Note: the PDK is modified. The flow below ran on ASAP7 with modified .lib files, in which the cells' delays, pin capacitances and power were randomly rescaled. The results are therefore not those of the original ASAP7. The other PDK files (.lef, .gds, wire RC) are unchanged.

$ cat config.mk
export PLATFORM = asap7
export DESIGN_NAME = laby5_sweep_ctrl
export DESIGN_NICKNAME = d
export VERILOG_FILES = /design/src/rtl/laby5_sweep_ctrl.sv
export SDC_FILE = /design/constraint.sdc
export NUM_CORES = 1
export LEC_CHECK = 0
export BC_NLDM_LIB_FILES = /design/modified/asap7sc7p5t_AO_RVT_FF_nldm_211120.lib /design/modified/asap7sc7p5t_INVBUF_RVT_FF_nldm_220122.lib /design/modified/asap7sc7p5t_OA_RVT_FF_nldm_211120.lib /design/modified/asap7sc7p5t_SIMPLE_RVT_FF_nldm_211120.lib /design/modified/asap7sc7p5t_SEQ_RVT_FF_nldm_220123.lib
export BUFFER_PORTS_ARGS = -buffer_cell BUFx4_ASAP7_75t_R
export CAP_MARGIN = 20
export CORE_MARGIN = 1
export CORE_UTILIZATION = 40
export CORNER = BC
export DETAILED_ROUTE_END_ITERATION = 12
export PLACE_DENSITY = 0.57
export SLEW_MARGIN = 0
export SYNTH_ARGS = -nofsm -noshare
export SYNTH_HDL_FRONTEND = slang
export SYNTH_SLANG_ARGS = --single-unit
$ cat constraint.sdc
# times in ps, capacitances in fF
create_clock -name i_clk -period 160 [get_ports i_clk]
set_input_delay 8 -clock i_clk [delete_from_list [all_inputs] [get_ports i_clk]]
set_output_delay 8 -clock i_clk [all_outputs]
set_load 0.5 [all_outputs]
$ cat src/rtl/laby5_sweep_ctrl.sv
// laby5_sweep_ctrl: walks all eight {a,b,vin} codes into the Laby5 stage and
// captures its o_vout/o_d responses into per-code 8-bit maps.
module laby5_sweep_ctrl #(
    parameter int DWELL = 4
) (
    input  logic       i_clk,
    input  logic       i_rst_n,
    input  logic       i_start,
    input  logic       i_abort,
    input  logic       i_vout,
    input  logic       i_d,
    output logic       o_vin,
    output logic       o_b,
    output logic       o_a,
    output logic       o_busy,
    output logic       o_done,
    output logic [7:0] o_vout_map,
    output logic [7:0] o_d_map
);
    typedef enum logic [1:0] {IDLE, DRIVE, DONE} state_t;
    state_t     r_state;
    logic [2:0] r_k;
    logic [7:0] r_t;
    logic [2:0] r_drv;
    logic       w_last;
    assign w_last = (r_t == 8'(DWELL - 1));
    assign {o_a, o_b, o_vin} = r_drv;
    always_ff @(posedge i_clk or negedge i_rst_n) begin
        if (!i_rst_n) begin
            r_state    <= IDLE;
            r_k        <= 3'd0;
            r_t        <= 8'd0;
            r_drv      <= 3'd0;
            o_busy     <= 1'b0;
            o_done     <= 1'b0;
            o_vout_map <= 8'h00;
            o_d_map    <= 8'h00;
        end else begin
            o_done <= 1'b0;
            case (r_state)
                IDLE: if (i_start && !i_abort) begin
                    r_state    <= DRIVE;
                    r_k        <= 3'd0;
                    r_t        <= 8'd0;
                    r_drv      <= 3'd0;
                    o_busy     <= 1'b1;
                    o_vout_map <= 8'h00;
                    o_d_map    <= 8'h00;
                end
                DRIVE: if (i_abort) begin
                    r_state <= IDLE;
                    r_k     <= 3'd0;
                    r_t     <= 8'd0;
                    r_drv   <= 3'd0;
                    o_busy  <= 1'b0;
                end else if (w_last) begin
                    // last dwell cycle: the stage has settled, capture its response
                    o_vout_map[r_k] <= i_vout;
                    o_d_map[r_k]    <= i_d;
                    r_t             <= 8'd0;
                    if (r_k == 3'd7) begin
                        r_state <= DONE;
                        r_k     <= 3'd0;
                        r_drv   <= 3'd0;
                        o_busy  <= 1'b0;
                        o_done  <= 1'b1;
                    end else begin
                        r_k   <= r_k + 3'd1;
                        r_drv <= r_k + 3'd1;
                    end
                end else begin
                    r_t <= r_t + 8'd1;
                end
                default: r_state <= IDLE;
            endcase
        end
    end
endmodule

$ cat asap7_excerpts/config.mk
# Excerpt of asap7/config.mk
# The design's config.mk overrides what is set with ?=.
export DONT_USE_CELLS          = *x1p*_ASAP7* *xp*_ASAP7*
export DONT_USE_CELLS          += SDF* ICG*
export IO_PLACER_H             ?= M4
export IO_PLACER_V             ?= M5
export MIN_ROUTING_LAYER       ?= M2
export MIN_CLK_ROUTING_LAYER   ?= M4
export MAX_ROUTING_LAYER       ?= M7
$ cat asap7_excerpts/tech.lef
# Excerpt of asap7/lef/asap7_tech_1x_201209.lef
LAYER M2
  TYPE ROUTING ;
  DIRECTION HORIZONTAL ;
  WIDTH 0.018 ;
  PITCH 0.045 0.036 ;
END M2
LAYER M3
  TYPE ROUTING ;
  DIRECTION VERTICAL ;
  PITCH 0.036 ;
  WIDTH 0.018 ;
END M3
LAYER M4
  TYPE ROUTING ;
  DIRECTION HORIZONTAL ;
  PITCH 0.048 ;
  WIDTH 0.024 ;
END M4
LAYER M5
  TYPE ROUTING ;
  DIRECTION VERTICAL ;
  PITCH 0.048 ;
  WIDTH 0.024 ;
END M5
LAYER M6
  TYPE ROUTING ;
  DIRECTION HORIZONTAL ;
  PITCH 0.064 ;
  WIDTH 0.032 ;
END M6
LAYER M7
  TYPE ROUTING ;
  DIRECTION VERTICAL ;
  PITCH 0.064 ;
  WIDTH 0.032 ;
  TYPE ROUTING ;
  DIRECTION VERTICAL ;
END M7
# Excerpt of asap7/lef/asap7sc7p5t_28_R_1x_220121a.lef
SITE asap7sc7p5t
  CLASS CORE ;
  SIZE 0.054 BY 0.270 ;
END asap7sc7p5t
$ cat asap7_excerpts/setRC.tcl
# Excerpt of asap7/setRC.tcl
# Resistance in kohm and capacitance in fF, per um of wire. Final timing uses extracted values instead.
set_layer_rc -layer M2 -resistance 4.62311E-02 -capacitance 1.84542E-01
set_layer_rc -layer M3 -resistance 3.63251E-02 -capacitance 1.53955E-01
set_layer_rc -layer M4 -resistance 2.03083E-02 -capacitance 1.89434E-01
set_layer_rc -layer M5 -resistance 1.93005E-02 -capacitance 1.71593E-01
set_layer_rc -layer M6 -resistance 1.18619E-02 -capacitance 1.76146E-01
set_layer_rc -layer M7 -resistance 1.25311E-02 -capacitance 1.47030E-01
set_wire_rc -signal -resistance 3.23151E-02 -capacitance 1.73323E-01
set_wire_rc -clock -resistance 5.13971E-02 -capacitance 1.44549E-01
$ cat asap7_excerpts/modified/cells.lib
/* Modified .lib (not the original ASAP7 values) */
/* An excerpt, not the whole library; the values are the modified ones that the flow read. Cells:
   for some kinds of gate, the type with the most total area after synthesis of run 1. Some cells of
   the worst setup path after synthesis of run 1 are included. Some of that path's arcs have their
   delay table, with only the index points near the path's slews and loads. Further tables are
   examples, with their first few index points only. Units and nominal conditions, the same in each
   file, are given once. Everything else is left out. */
/* /design/modified/asap7sc7p5t_AO_RVT_FF_nldm_211120.lib (modified) */
library (asap7sc7p5t_AO_RVT_FF_nldm_211120) {
  delay_model : table_lookup;
  capacitive_load_unit (1,ff);
  leakage_power_unit : "1pW";
  time_unit : "1ps";
  voltage_unit : "1V";
  input_threshold_pct_fall : 50;
  input_threshold_pct_rise : 50;
  nom_voltage : 0.77;
  output_threshold_pct_fall : 50;
  output_threshold_pct_rise : 50;
  slew_lower_threshold_pct_fall : 10;
  slew_lower_threshold_pct_rise : 10;
  slew_upper_threshold_pct_fall : 90;
  slew_upper_threshold_pct_rise : 90;
  lu_table_template (delay_template_7x7_x1) {
    variable_1 : input_net_transition;
    variable_2 : total_output_net_capacitance;
  }
  cell (AO21x1_ASAP7_75t_R) {
    area : 0.08748;
    leakage_power () {
      value : 82.0151;
    }
    pin (Y) {
      direction : output;
      function : "(A1 * A2) + (B)";
      max_capacitance : 46.08;
      timing () {
        related_pin : "A1";
        timing_sense : positive_unate;
        timing_type : combinational;
        cell_rise (delay_template_7x7_x1) {
          index_1 ("5, 10");
          index_2 ("0.72, 1.44");
          values ( \
            "10.0905, 11.952", \
            "10.809, 12.6735" \
          );
        }
      }
    }
    pin (A1) {
      direction : input;
      capacitance : 0.589008;
    }
    pin (A2) {
      direction : input;
      capacitance : 0.602464;
    }
    pin (B) {
      direction : input;
      capacitance : 0.60274;
    }
  }
}
/* /design/modified/asap7sc7p5t_INVBUF_RVT_FF_nldm_220122.lib (modified) */
library (asap7sc7p5t_INVBUF_RVT_FF_nldm_211120) {
  lu_table_template (delay_template_7x7_x1) {
    variable_1 : input_net_transition;
    variable_2 : total_output_net_capacitance;
  }
  power_lut_template (power_template_7x7_x1) {
    variable_1 : input_transition_time;
    variable_2 : total_output_net_capacitance;
  }
  cell (BUFx2_ASAP7_75t_R) {
    area : 0.0729;
    leakage_power () {
      value : 80.8901;
    }
    pin (Y) {
      direction : output;
      function : "A";
      max_capacitance : 92.16;
      timing () {
        related_pin : "A";
        timing_sense : positive_unate;
        timing_type : combinational;
        cell_rise (delay_template_7x7_x1) {
          index_1 ("5, 10, 20");
          index_2 ("1.44, 2.88, 5.76");
          values ( \
            "8.72644, 10.2991, 13.0879", \
            "9.775, 11.3437, 14.1341", \
            "11.6332, 13.1921, 15.9755" \
          );
        }
      }
    }
    pin (A) {
      direction : input;
      capacitance : 0.802088;
    }
  }
  cell (INVx1_ASAP7_75t_R) {
    area : 0.04374;
    leakage_power () {
      value : 36.8563;
    }
    pin (Y) {
      direction : output;
      function : "!A";
      max_capacitance : 46.08;
      internal_power () {
        related_pin : "A";
        rise_power (power_template_7x7_x1) {
          index_1 ("5, 10, 20");
          index_2 ("0.72, 1.44");
          values ( \
            "0.221682, 0.228312", \
            "0.213442, 0.217432", \
            "0.21632, 0.217879" \
          );
        }
      }
    }
    pin (A) {
      direction : input;
      capacitance : 0.758925;
    }
  }
  cell (INVx2_ASAP7_75t_R) {
    area : 0.05832;
    pin (Y) {
      direction : output;
      function : "!A";
      max_capacitance : 92.16;
      timing () {
        related_pin : "A";
        timing_sense : negative_unate;
        timing_type : combinational;
        cell_fall (delay_template_7x7_x1) {
          index_1 ("20, 40, 80");
          index_2 ("1.44, 2.88");
          values ( \
            "3.79503, 5.31665", \
            "4.76265, 6.81901", \
            "5.88449, 8.61257" \
          );
        }
      }
    }
    pin (A) {
      direction : input;
      capacitance : 1.4657;
    }
  }
}
/* /design/modified/asap7sc7p5t_OA_RVT_FF_nldm_211120.lib (modified) */
library (asap7sc7p5t_OA_RVT_FF_nldm_211120) {
  lu_table_template (delay_template_7x7_x1) {
    variable_1 : input_net_transition;
    variable_2 : total_output_net_capacitance;
  }
  power_lut_template (power_template_7x7_x1) {
    variable_1 : input_transition_time;
    variable_2 : total_output_net_capacitance;
  }
  cell (OAI22x1_ASAP7_75t_R) {
    area : 0.1458;
    leakage_power () {
      value : 124.881;
    }
    pin (Y) {
      direction : output;
      function : "(!A1 * !A2) + (!B1 * !B2)";
      max_capacitance : 46.08;
      timing () {
        related_pin : "A1";
        timing_sense : negative_unate;
        timing_type : combinational;
        cell_rise (delay_template_7x7_x1) {
          index_1 ("5, 10, 20");
          index_2 ("0.72, 1.44");
          values ( \
            "4.7454, 6.0134", \
            "5.44619, 6.71046", \
            "6.47194, 7.9664" \
          );
        }
      }
      internal_power () {
        related_pin : "B2";
        when : "(!A1 * A2 * !B1)";
        rise_power (power_template_7x7_x1) {
          index_1 ("5, 10");
          index_2 ("0.72, 1.44");
          values ( \
            "0.54946, 0.550919", \
            "0.540045, 0.540495" \
          );
        }
      }
    }
    pin (A1) {
      direction : input;
      capacitance : 1.34136;
    }
    pin (A2) {
      direction : input;
      capacitance : 1.49541;
    }
    pin (B1) {
      direction : input;
      capacitance : 1.23692;
    }
    pin (B2) {
      direction : input;
      capacitance : 1.39917;
    }
  }
}
/* /design/modified/asap7sc7p5t_SIMPLE_RVT_FF_nldm_211120.lib (modified) */
library (asap7sc7p5t_SIMPLE_RVT_FF_nldm_250407) {
  lu_table_template (delay_template_7x7) {
    variable_1 : input_net_transition;
    variable_2 : total_output_net_capacitance;
  }
  cell (AND2x4_ASAP7_75t_R) {
    area : 0.1458;
    pin (Y) {
      direction : output;
      function : "(A * B)";
      max_capacitance : 184.32;
      timing () {
        related_pin : "B";
        timing_sense : positive_unate;
        timing_type : combinational;
        cell_rise (delay_template_7x7) {
          index_1 ("5, 10, 20");
          index_2 ("2.88, 5.76");
          values ( \
            "9.27247, 10.9198", \
            "10.2342, 11.8789", \
            "11.9358, 13.5903" \
          );
        }
      }
    }
    pin (A) {
      direction : input;
      capacitance : 1.27497;
    }
    pin (B) {
      direction : input;
      capacitance : 1.22865;
    }
  }
  cell (AND3x1_ASAP7_75t_R) {
    area : 0.08748;
    cell_leakage_power : 36.1101;
    leakage_power () {
      value : 36.1101;
    }
    pin (Y) {
      direction : output;
      function : "(A * B * C)";
      max_capacitance : 46.08;
    }
    pin (A) {
      direction : input;
      capacitance : 0.738254;
    }
    pin (B) {
      direction : input;
      capacitance : 0.692065;
    }
    pin (C) {
      direction : input;
      capacitance : 0.729321;
    }
  }
  cell (NAND2x1_ASAP7_75t_R) {
    area : 0.08748;
    cell_leakage_power : 56.9578;
    leakage_power () {
      value : 56.9578;
    }
    pin (Y) {
      direction : output;
      function : "(!A) + (!B)";
      max_capacitance : 46.08;
      timing () {
        related_pin : "A";
        timing_sense : negative_unate;
        timing_type : combinational;
        cell_rise (delay_template_7x7) {
          index_1 ("5, 10");
          index_2 ("0.72, 1.44, 2.88");
          values ( \
            "4.18767, 5.26889, 7.37062", \
            "5.07275, 6.16043, 8.27647" \
          );
        }
      }
    }
    pin (A) {
      direction : input;
      capacitance : 1.24083;
    }
    pin (B) {
      direction : input;
      capacitance : 1.24263;
    }
  }
  cell (NOR2x1_ASAP7_75t_R) {
    area : 0.08748;
    cell_leakage_power : 25.6888;
    leakage_power () {
      value : 25.6888;
    }
    pin (Y) {
      direction : output;
      function : "(!A * !B)";
      max_capacitance : 46.08;
      timing () {
        related_pin : "A";
        timing_sense : negative_unate;
        timing_type : combinational;
        cell_rise (delay_template_7x7) {
          index_1 ("5, 10, 20");
          index_2 ("0.72, 1.44");
          values ( \
            "4.87375, 6.23068", \
            "5.74918, 7.14942", \
            "6.87701, 8.54648" \
          );
        }
      }
    }
    pin (A) {
      direction : input;
      capacitance : 1.19838;
    }
    pin (B) {
      direction : input;
      capacitance : 1.21461;
    }
  }
  cell (OR3x1_ASAP7_75t_R) {
    area : 0.08748;
    cell_leakage_power : 56.0612;
    leakage_power () {
      value : 56.0612;
    }
    pin (Y) {
      direction : output;
      function : "(A) + (B) + (C)";
      max_capacitance : 46.08;
    }
    pin (A) {
      direction : input;
      capacitance : 0.719065;
    }
    pin (B) {
      direction : input;
      capacitance : 0.674506;
    }
    pin (C) {
      direction : input;
      capacitance : 0.710895;
    }
  }
  cell (OR4x1_ASAP7_75t_R) {
    area : 0.10206;
    pin (Y) {
      direction : output;
      function : "(A) + (B) + (C) + (D)";
      max_capacitance : 46.08;
      timing () {
        related_pin : "A";
        timing_sense : positive_unate;
        timing_type : combinational;
        cell_fall (delay_template_7x7) {
          index_1 ("5, 10");
          index_2 ("2.88, 5.76");
          values ( \
            "19.9131, 25.2985", \
            "20.6221, 26.0071" \
          );
        }
      }
    }
    pin (A) {
      direction : input;
      capacitance : 0.722623;
    }
    pin (B) {
      direction : input;
      capacitance : 0.67501;
    }
    pin (C) {
      direction : input;
      capacitance : 0.673567;
    }
    pin (D) {
      direction : input;
      capacitance : 0.693487;
    }
  }
  cell (TIEHIx1_ASAP7_75t_R) {
    area : 0.04374;
    cell_leakage_power : 0.717822;
    leakage_power () {
      value : 0.717822;
    }
    pin (H) {
      direction : output;
      function : "1";
    }
  }
  cell (XNOR2x2_ASAP7_75t_R) {
    area : 0.16038;
    cell_leakage_power : 143.559;
    leakage_power () {
      value : 143.559;
    }
    pin (Y) {
      direction : output;
      function : "(A * B) + (!A * !B)";
      max_capacitance : 92.16;
    }
    pin (A) {
      direction : input;
      capacitance : 1.22293;
    }
    pin (B) {
      direction : input;
      capacitance : 1.1462;
    }
  }
  cell (XOR2x2_ASAP7_75t_R) {
    area : 0.16038;
    pin (Y) {
      direction : output;
      function : "(A * !B) + (!A * B)";
      max_capacitance : 92.16;
      timing () {
        related_pin : "B";
        timing_sense : non_unate;
        timing_type : combinational;
        cell_rise (delay_template_7x7) {
          index_1 ("10, 20, 40");
          index_2 ("1.44, 2.88, 5.76");
          values ( \
            "22.599, 24.9358, 28.9133", \
            "25.2335, 27.5684, 31.5479", \
            "29.1752, 31.4996, 35.474" \
          );
        }
      }
    }
    pin (A) {
      direction : input;
      capacitance : 1.12528;
    }
    pin (B) {
      direction : input;
      capacitance : 1.22237;
    }
  }
}
/* /design/modified/asap7sc7p5t_SEQ_RVT_FF_nldm_220123.lib (modified) */
library (asap7sc7p5t_SEQ_RVT_FF_nldm_220123) {
  lu_table_template (delay_template_7x7) {
    variable_1 : input_net_transition;
    variable_2 : total_output_net_capacitance;
  }
  power_lut_template (passive_power_template_7x1) {
    variable_1 : input_transition_time;
  }
  cell (DFFASRHQNx1_ASAP7_75t_R) {
    area : 0.37908;
    leakage_power () {
      value : 205.925;
    }
    pin (QN) {
      direction : output;
      function : "IQN";
      max_capacitance : 46.08;
      timing () {
        related_pin : "CLK";
        timing_sense : non_unate;
        timing_type : rising_edge;
        cell_rise (delay_template_7x7) {
          index_1 ("5, 10");
          index_2 ("1.44, 2.88, 5.76");
          values ( \
            "25.095, 28.7093, 34.7097", \
            "26.0406, 29.6567, 35.6558" \
          );
        }
      }
    }
    pin (CLK) {
      direction : input;
      capacitance : 0.56353;
      internal_power () {
        when : "(!D * !RESETN * !SETN * !QN)";
        rise_power (passive_power_template_7x1) {
          index_1 ("5, 10");
          values ( \
            "0.27429, 0.270321" \
          );
        }
      }
    }
    pin (D) {
      direction : input;
      capacitance : 0.69824;
    }
    pin (RESETN) {
      direction : input;
      capacitance : 0.899258;
    }
    pin (SETN) {
      direction : input;
      capacitance : 1.3042;
    }
    ff (IQN,IQNN) {
      clear : "!SETN";
      clocked_on : "CLK";
      next_state : "!D";
      preset : "!RESETN";
    }
  }
}
# results with the modified .lib
**Cells and area after synthesis of run 1, for the excerpt's cell types**

Cells by type:

| library cell | count | area (sq um) |
|---|---|---|
| DFFASRHQNx1 | 31 | 11.751 |
| OAI22x1 | 16 | 2.333 |
| INVx1 | 28 | 1.225 |
| OR3x1 | 12 | 1.050 |
| AND3x1 | 11 | 0.962 |
| NAND2x1 | 7 | 0.612 |
| AO21x1 | 5 | 0.437 |
| BUFx2 | 3 | 0.219 |
| OR4x1 | 2 | 0.204 |
| XNOR2x2 | 1 | 0.160 |
| XOR2x2 | 1 | 0.160 |
| AND2x4 | 1 | 0.146 |
| NOR2x1 | 1 | 0.087 |
| INVx2 | 1 | 0.058 |
| TIEHIx1 | 1 | 0.044 |
| types not in the excerpt (11) | 32 | 3.558 |
| total | 153 | 23.007 |

**Slew, load and delay along the worst setup path after synthesis of run 1**

Ideal clock, no wire load.

- Path type: reg2reg
- Clock arrival at the launching flip-flop: 0.0 ps

Arc by arc:

| library cell | arc | edges | input transition (ps) | fanout | output load (fF) | cell delay (ps) |
|---|---|---|---|---|---|---|
| DFFASRHQNx1 | CLK -> QN | rise -> rise | 0.0 | 6 | 5.23 | 32.7 |
| INVx2 | A -> Y | rise -> fall | 25.3 | 4 | 2.79 | 5.6 |
| OR4x1 | A -> Y | fall -> fall | 6.8 | 5 | 3.87 | 22.0 |
| OR5x1 | E -> Y | fall -> fall | 17.2 | 4 | 3.81 | 30.2 |
| XOR2x2 | B -> Y | fall -> rise | 18.4 | 1 | 1.23 | 24.5 |
| AND2x4 | B -> Y | rise -> rise | 7.5 | 1 | 0.70 | 8.5 |

- Data arrival time: 123.5 ps
- Required time: 151.1 ps
- Setup slack: 27.6 ps

# results with the modified .lib
==> run summary, run 1 <==
status: complete, no violations
TritonCTS clock tree: built
post-synth top area share: 51.08%
I/O Buffers: 26
Setup violations, final: 0
Int Pwr: 0.6171 mW
chip height: 9.584 um
Vias/cell: 6.196
CTS max path bufs: 2
ys async rst share: 100.0%
WHS: 4.205 ps
drt pass-1 iters: 2
Area Growth Syn to Fin: 26.49%
Routed Antenna Nets: 0
H-tree depth: 2
RSZ-0062 raised after global routing: no
critical setup path kind: reg2reg
most frequent cells in the layout: DFFASRHQNx1, TIEHIx1, INVx1
Ant. Diodes: 0
Most used DFF post-synth: DFFASRHQNx1
area of the multi-input gates: 9.623 sq um
GRT overflow: 0
Final min period: 139.5 ps
Total Neg Setup Slack: 0 ps
Max Slew Vio Count: 0
first-pass GRT wire length: 703 um
share of post-route cells with drive strength above 1: 26.85%
Die W: 9.584 um
switching pwr: 0.4606 mW
Core ar.: 54.72 sq um
crit path launch type: register
full die area: 91.85 sq um
Crit path arrival time: 157 ps
worst relative slew slack: 84.64%
Slew @ Worst Pin: 49.14 ps
MaxCap Viol Count: 0
R2R setup slack: 20 ps
Synth cell types: 26
GP Congestion: 0.5372
Seq pwr share: 32.4%
clock slew at the register clock pins of the worst setup and hold paths: 16 ps
Cells after DPL: 259
fmax: 7.167 GHz
pre-CTS WS: 23.33 ps
Max IR drop VDD: 6.527 mV
post-layout util: 53.18%
io pins: 27
FF-to-FF path depth: 5
Final Hold Viols: 0
Mapped Cells: 153
post-synthesis register bit count: 31
Yosys warnings: 1
hold crit path type: in2async
Non-Filler Instances: 270
worst skew pair latency: 26 ps
CTS Buf Count: 5
vias: 1673
FF-to-FF End: r_t[6]
crit-path max FO: 6
wire per inst: 1.563 um
CTS root buffer: BUFx2
clk_skew: 2.481 ps
R2R Path Start: r_state[1]
Leak: 11.97 nW
register area: 11.75 sq um
CTS Sinks: 31
top cell type by total area after synthesis: DFFASRHQNx1
num rows: 27
vias in the first global route: 1541
Synth area leaders: DFFASRHQNx1, OAI22x1, INVx1, OR3x1, OA21x2
drt drc: 0
Global Route Usage Sum: 6.221%
cell area power density: 37030 mW/mm^2
Worst Setup End Kind: register
Setup WS post-layout: 20.48 ps
combinational group share of total power: 50.8%
Clock Power Share: 16.7%
synthesized area per cell: 0.1504 sq um
HPWL after DPL: 312.4 um
largest net degree at the start of global routing: 28
fill count: 302
starting density of the core: 42.05%
CP required: 177 ps
final layout net count: 221
Starting DRT DRC Count: 16
Net Sw Frac: 42.74%
WL final: 422 um
fin crit share: 87.20%
sequential share of the synthesized area: 51.08%
Mapped Area: 23.01 sq um
area by class of cell:
class	count	area share, %
inverter	29	4.409
clock buffer	7	2.054
tap	54	5.411
multi-input combinational	88	33.07
timing repair buffer	29	9.870
clock inverter	1	0.1503
tie	31	4.659
sequential	31	40.38
per-layer routing:
| layer | vias to the layer above | wire length [um] | track usage [%] |
|---|---|---|---|
| M7 | - | 0 | 0 |
| M6 | 0 | 0 | 0 |
| M5 | 0 | 12 | 2.144 |
| M4 | 21 | 35 | 2.555 |
| M3 | 89 | 217 | 12.39 |
| M2 | 942 | 156 | 13.40 |
| M1 | 621 | - | - |
Yosys cell counts, types with 3 or more instances:
| master | number |
|---|---|
| DFFASRHQNx1 | 31 |
| OR3x1 | 12 |
| AND2x2 | 4 |
| BUFx2 | 3 |
| OAI21x1 | 6 |
| OA21x2 | 10 |
| INVx1 | 28 |
| OAI22x1 | 16 |
| AND3x1 | 11 |
| NAND2x1 | 7 |
| AND4x1 | 3 |
| AO21x1 | 5 |
power by group through the flow:
stage / combinational, mW / clock, mW / sequential, mW
final: 0.548 / 0.180 / 0.350
after detailed placement: 0.550 / 0 / 0.355
after global routing: 0.572 / 0.194 / 0.356
after CTS: 0.553 / 0.185 / 0.350
after global placement: 0.546 / 0 / 0.354
after floorplan: 0.437 / 0 / 0.324
logic make-up after synthesis:
logic type             share of synthesized area [%]
AO/OA/AOI/OAI                                  22.50
buffers and inverters                          6.907
flip-flops                                     51.08
other                                         0.1901
AND/OR/NAND/NOR                                17.93
XOR/XNOR                                       1.394
worst max path at each step:
stage,to,from
after floorplan,r_t[6],r_state[1]
after global placement,r_t[6],r_state[1]
after detailed placement,r_t[6],r_state[1]
after CTS,r_t[6],r_state[1]
after global routing,r_t[6],r_state[1]
final,r_t[6],r_state[1]
worst max-delay path: stages (launching register included):
cell and delay [ps]:
DFFASRHQNx1 36, INVx2 6, OR4x1 23, OR5x1 31, XOR2x2 25, AND2x4 9
metrics by stage:
stage	instance area (sq um)	power, mW
final	29.10	1.078
after global routing	29.10	1.123
after CTS	29.10	1.088
after detailed placement	28.24	0.9045
after global placement	28.24	0.9006
after floorplan	24.32	0.7611
repair_timing:
action                    in CTS  in global routing
setup buffers                  0                  0
gates resized for setup        0                  0
hold buffers                   3                  0
hold endpoints to repair      31                  0
registers in the layout, indices dropped and copies added, names as in the netlist:
register and cells:
r_drv 3, o_done 1, o_busy 1, r_state 2, r_t 8, o_d_map 8, o_vout_map 8
Note: power is estimated with default switching activity, not from simulation.
==> inputs of run 2 (changes only) <==
--- a/config.mk
+++ b/config.mk
@@ -12,7 +12,7 @@
 export CORE_UTILIZATION = 40
 export CORNER = BC
 export DETAILED_ROUTE_END_ITERATION = 12
-export PLACE_DENSITY = 0.57
+export PLACE_DENSITY = 0.69
 export SLEW_MARGIN = 0
 export SYNTH_ARGS = -nofsm -noshare
 export SYNTH_HDL_FRONTEND = slang
==> constraint.sdc (replaced) <==
# times in ps, capacitances in fF
create_clock -name i_clk -period 160 [get_ports i_clk]
set_input_delay 8 -clock i_clk [delete_from_list [all_inputs] [get_ports i_clk]]
set_output_delay 8 -clock i_clk [all_outputs]
set_load 10 [all_outputs]
# results with the modified .lib
==> run 2 against run 1 <==
Maximum frequency grew 0.25%. Register-to-register slack barely moved. Non-clock buffer count unchanged. Combinational power up 39%. Core utilization unchanged. Critical path depth is the same. Hold slack better by 0.64 ps. Clock power barely moved. Sequential share of layout area unchanged. Clock skew up 0.11 ps. Global-route usage shrank 0.42 points. Critical path type unchanged. Largest cell class unchanged.
==> run summary, run 2 (same netlist as run 1, synthesis figures left out) <==
status: complete, no violations
Setup violations, final: 0
total power: 1.289 mW
Slew @ Worst Pin: 49.97 ps
RSZ-0062 raised after global routing: no
Crit path arrival time: 157 ps
Ant. Diodes: 0
Vias/cell: 5.741
Worst Setup End Kind: register
chip height: 9.584 um
CP max-delay cell: DFFASRHQNx1
H-tree depth: 2
crit-path max FO: 6
biggest regs: o_d_map (8), o_vout_map (8), r_t (8)
CTS root buffer: BUFx2
Leak: 11.97 nW
fill count: 306
fin crit share: 86.98%
Max IR drop VDD: 7.979 mV
clk_skew: 2.591 ps
register area: 11.75 sq um
post-layout util: 53.18%
crit-path max cell delay: 36 ps
Starting DRT DRC Count: 21
Total Neg Setup Slack: 0 ps
Core ar.: 54.72 sq um
Final Hold Viols: 0
share of post-route cells with drive strength above 1: 26.85%
R2R Path Start: r_state[1]
drt drc: 0
wire per inst: 1.496 um
Cell Chain, Critical Path: INVx2 > OR4x1 > OR5x1 > XOR2x2 > AND2x4
most frequent cells in the layout: DFFASRHQNx1, TIEHIx1, INVx1
CP required: 178 ps
num rows: 27
worst skew pair latency: 26 ps
worst relative slew slack: 84.39%
Final min period: 139.2 ps
GRT overflow: 0
crit path launch type: register
CTS max path bufs: 2
MaxCap Viol Count: 0
final layout net count: 221
Post-CTS Hold Buffers: 3
cell area power density: 44310 mW/mm^2
Global Route Usage Sum: 5.799%
clock slew at the register clock pins of the worst setup and hold paths: 15 ps
vias: 1550
CP startpoint: r_state[1]
cts repair resizes: 0
critical setup path kind: reg2reg
hold crit path type: in2async
Routed Antenna Nets: 0
Area Growth Syn to Fin: 26.49%
HPWL after DPL: 296.5 um
WL final: 404 um
largest net degree at the start of global routing: 26
starting density of the core: 42.05%
CTS Buf Count: 5
io pins: 27
drt pass-1 iters: 3
vias in the first global route: 1439
first-pass GRT wire length: 662 um
Die W: 9.584 um
GP Congestion: 0.5380
TritonCTS clock tree: built
Max Slew Vio Count: 0
CTS Sinks: 31
fmax: 7.186 GHz
I/O Buffers: 26
Post-CTS Setup Inserts: 0
area of the multi-input gates: 9.623 sq um
full die area: 91.85 sq um
==> run 2: metrics by stage <==
| step | setup WS (ps) | std cells | hold WS [ps] | instance area, sq um |
|---|---|---|---|---|
| detailed placement | 22.94 | 259 | 19.74 | 28.24 |
| finish | 20.83 | 270 | 4.840 | 29.10 |
| global route | 18.24 | 270 | 3.893 | 29.10 |
| floorplan | 27.55 | 183 | -2.480 | 24.32 |
| global placement | 24.45 | 259 | 19.91 | 28.24 |
| CTS | 20.87 | 270 | 4.791 | 29.10 |
==> run 2: report_power, final <==
group / total [mW] / switching [mW] / internal, mW / leakage, nW
sequential: 0.351 / 0.0868 / 0.264 / 3.46
clock: 0.180 / 0.106 / 0.0738 / 0.403
combinational: 0.759 / 0.475 / 0.283 / 8.10
total: 1.29 / 0.668 / 0.621 / 12.0
==> run 2: area by class of cell <==
type,count,share of cell area (%)
clock buffers,7,2.054
clock inverters,1,0.1503
inverters,29,4.409
multi-input cells,88,33.07
flip-flops and latches,31,40.38
well taps,54,5.411
tie cells,31,4.659
repair buffers,29,9.870
==> run 2: per-layer routing <==
layer,GRT usage [%],vias up,routed length (um)
M4,2.646,16,37
M3,11.44,75,198
M1,-,621,-
M5,1.953,0,12
M2,12.38,838,156
M7,0,-,0
M6,0,0,0
==> run 2: final timing paths <==
| path | cells past startpoint | slack [ps] | endpoint |
|---|---|---|---|
| max in group asynchronous | 4 | 128 | r_drv[1] |
| min | 3 | 5 | o_vout_map[1] |
| min reg2reg | 1 | 24 | o_vout_map[4] |
| max reg2reg | 5 | 21 | r_t[6] |
| min in group i_clk | 3 | 8 | o_d_map[7] |
| max | 5 | 21 | r_t[6] |
==> run 2: worst max-delay path: cells and delay by family (launching register included) <==
family / cells / cell delay (ps)
xor gates and xnor gates: 1 / 25
DFF: 1 / 36
and+or+nand+nor: 3 / 62
buffers and inverters: 1 / 6
==> inputs of run 3 (changes only) <==
--- a/config.mk
+++ b/config.mk
@@ -7,7 +7,6 @@
 export LEC_CHECK = 0
 export BC_NLDM_LIB_FILES = /design/modified/asap7sc7p5t_AO_RVT_FF_nldm_211120.lib /design/modified/asap7sc7p5t_INVBUF_RVT_FF_nldm_220122.lib /design/modified/asap7sc7p5t_OA_RVT_FF_nldm_211120.lib /design/modified/asap7sc7p5t_SIMPLE_RVT_FF_nldm_211120.lib /design/modified/asap7sc7p5t_SEQ_RVT_FF_nldm_220123.lib
 export BUFFER_PORTS_ARGS = -buffer_cell BUFx4_ASAP7_75t_R
-export CAP_MARGIN = 20
 export CORE_MARGIN = 1
 export CORE_UTILIZATION = 40
 export CORNER = BC
==> constraint.sdc (replaced) <==
# times in ps, capacitances in fF
create_clock -name i_clk -period 140 [get_ports i_clk]
set_input_delay 7 -clock i_clk [delete_from_list [all_inputs] [get_ports i_clk]]
set_output_delay 7 -clock i_clk [all_outputs]
set_load 10 [all_outputs]
# results with the modified .lib
==> run 3 against run 2 <==
Via count grew 5.0%. Routed wire length grew 1.7%. Die area is the same. Core utilization grew 0.61 points. Count of clock-buffer cells in the layout is the same. Highest routed layer unchanged. Global-route usage is essentially flat. Register-to-register slack lost 7 ps. Hold slack gained 0.28 ps. Non-clock buffer count grew 3. Sequential cell count is the same.
==> run summary, run 3 (same netlist as run 1, synthesis figures left out) <==
status: complete, no violations
switching pwr: 0.7799 mW
share of post-route cells with drive strength above 1: 28.31%
cell area power density: 50990 mW/mm^2
Die W: 9.584 um
cts repair resizes: 0
most frequent cells in the layout: DFFASRHQNx1, TIEHIx1, INVx1
worst skew pair latency: 27 ps
final layout net count: 224
Core ar.: 54.72 sq um
Max IR drop VDD: 8.967 mV
Area Growth Syn to Fin: 27.95%
hold crit path type: in2reg
biggest regs: o_d_map (8), o_vout_map (8), r_t (8)
Cell Chain, Critical Path: AND4x1 > AND5x2 > OA211x2 > AND4x1 > AO21x2
M2 Use GR: 13.13%
fin crit share: 89.88%
pre-CTS WS: 16.47 ps
Worst Setup End Kind: register
starting density of the core: 42.05%
I/O Buffers: 26
most used routing layer: M2
Leak: 12.49 nW
crit-path max FO: 7
io pins: 27
Clock Power Share: 15.1%
wire per inst: 1.505 um
Max Slew Vio Count: 0
CTS root buffer: BUFx2
CTS Sinks: 31
Global Route Usage Sum: 5.806%
Routed Antenna Nets: 0
worst relative slew slack: 76.01%
HPWL after DPL: 296.9 um
Int Pwr: 0.7211 mW
full die area: 91.85 sq um
drt drc: 0
CTS Buf Count: 5
crit-path max cell delay: 32 ps
H-tree depth: 2
Slew @ Worst Pin: 76.77 ps
WL final: 411 um
fmax: 7.947 GHz
TritonCTS clock tree: built
Seq pwr share: 26.7%
Setup WS post-layout: 14.17 ps
clk_skew: 2.507 ps
vias in the first global route: 1513
CP bufs+invs: 0
combinational group share of total power: 58.2%
grt M3 use: 10.78%
clock slew at the register clock pins of the worst setup and hold paths: 18 ps
drt pass-1 iters: 3
Crit path arrival time: 144 ps
chip height: 9.584 um
post-layout util: 53.80%
grt M4 use: 2.646%
Worst path most repeated cell: AND4x1
MaxCap Viol Count: 0
delay-heaviest family, CP: simple AND/OR/NAND/NOR gates
Setup violations, final: 0
num rows: 27
GP Congestion: 0.5433
Final Hold Viols: 0
Starting DRT DRC Count: 44
Final min period: 125.8 ps
Total Neg Setup Slack: 0 ps
first-pass GRT wire length: 672 um
RSZ-0062 raised after global routing: no
vias: 1627
CP required: 158 ps
largest net degree at the start of global routing: 32
critical setup path kind: reg2reg
GRT overflow: 0
Ant. Diodes: 0
DP Area: 28.59 sq um
Final Cell Area: 29.44 sq um
Vias/cell: 5.960
crit path launch type: register
Net Sw Frac: 51.96%
R2R setup slack: 14 ps
WHS: 5.121 ps
CP max-delay cell: DFFASRHQNx1
CTS max path bufs: 2
-- run 3: cell types whose count changed in the layout (fill, tap and decap cells not counted), sizes merged --
| cell | change |
|---|---|
| BUF | +3 |
-- run 3: area by class of cell --
type                       instances  area [sq um]
sequential                        31         11.75
tap                               54         1.575
fill                             327         25.28
timing repair buffer              32         3.149
multi-input combinational         88         9.623
clock inverter                     1       0.07290
clock buffer                       7        0.6269
inverter                          29         1.283
tie                               31         1.356
-- run 3: metrics by stage --
stage,power (mW),cells
after floorplan,1.111,183
after global placement,1.278,263
after detailed placement,1.282,263
after CTS,1.510,273
after global routing,1.555,273
final,1.501,273
-- run 3: tightest hold or removal path, cell delays in order --
cell and delay [ps]:
BUFx4 11, NAND2x1 15, OAI22x1 6
-- run 3: metal layers --
layer | routed length (um) | vias to the layer above
M7 | 0 | -
M6 | 0 | 0
M5 | 13 | 0
M4 | 50 | 17
M3 | 194 | 100
M2 | 152 | 883
M1 | - | 627
-- run 3: power groups by stage --
stage | sequential [mW] | clock, mW | combinational, mW
after floorplan | 0.370 | 0 | 0.741
after global placement | 0.406 | 0 | 0.872
after detailed placement | 0.406 | 0 | 0.876
after CTS | 0.401 | 0.232 | 0.878
after global routing | 0.407 | 0.244 | 0.904
final | 0.400 | 0.227 | 0.873
-- run 3: final timing paths --
kind,start,endpoint,cells past startpoint
worst max-delay path,r_t[4],r_drv[1],5
worst min-delay path,i_d,o_d_map[5],3
worst max register to register,r_t[4],r_drv[1],5
worst min register to register,o_vout_map[3],o_vout_map[3],1
max in group asynchronous,i_rst_n,r_t[5],3
min in group asynchronous,i_rst_n,o_vout_map[6],3
-- run 3: repair_timing --
action	in CTS	in global routing
setup buffers	0	0
endpoints found under the hold margin	31	0
hold buffers	2	0
setup endpoints to repair	0	0
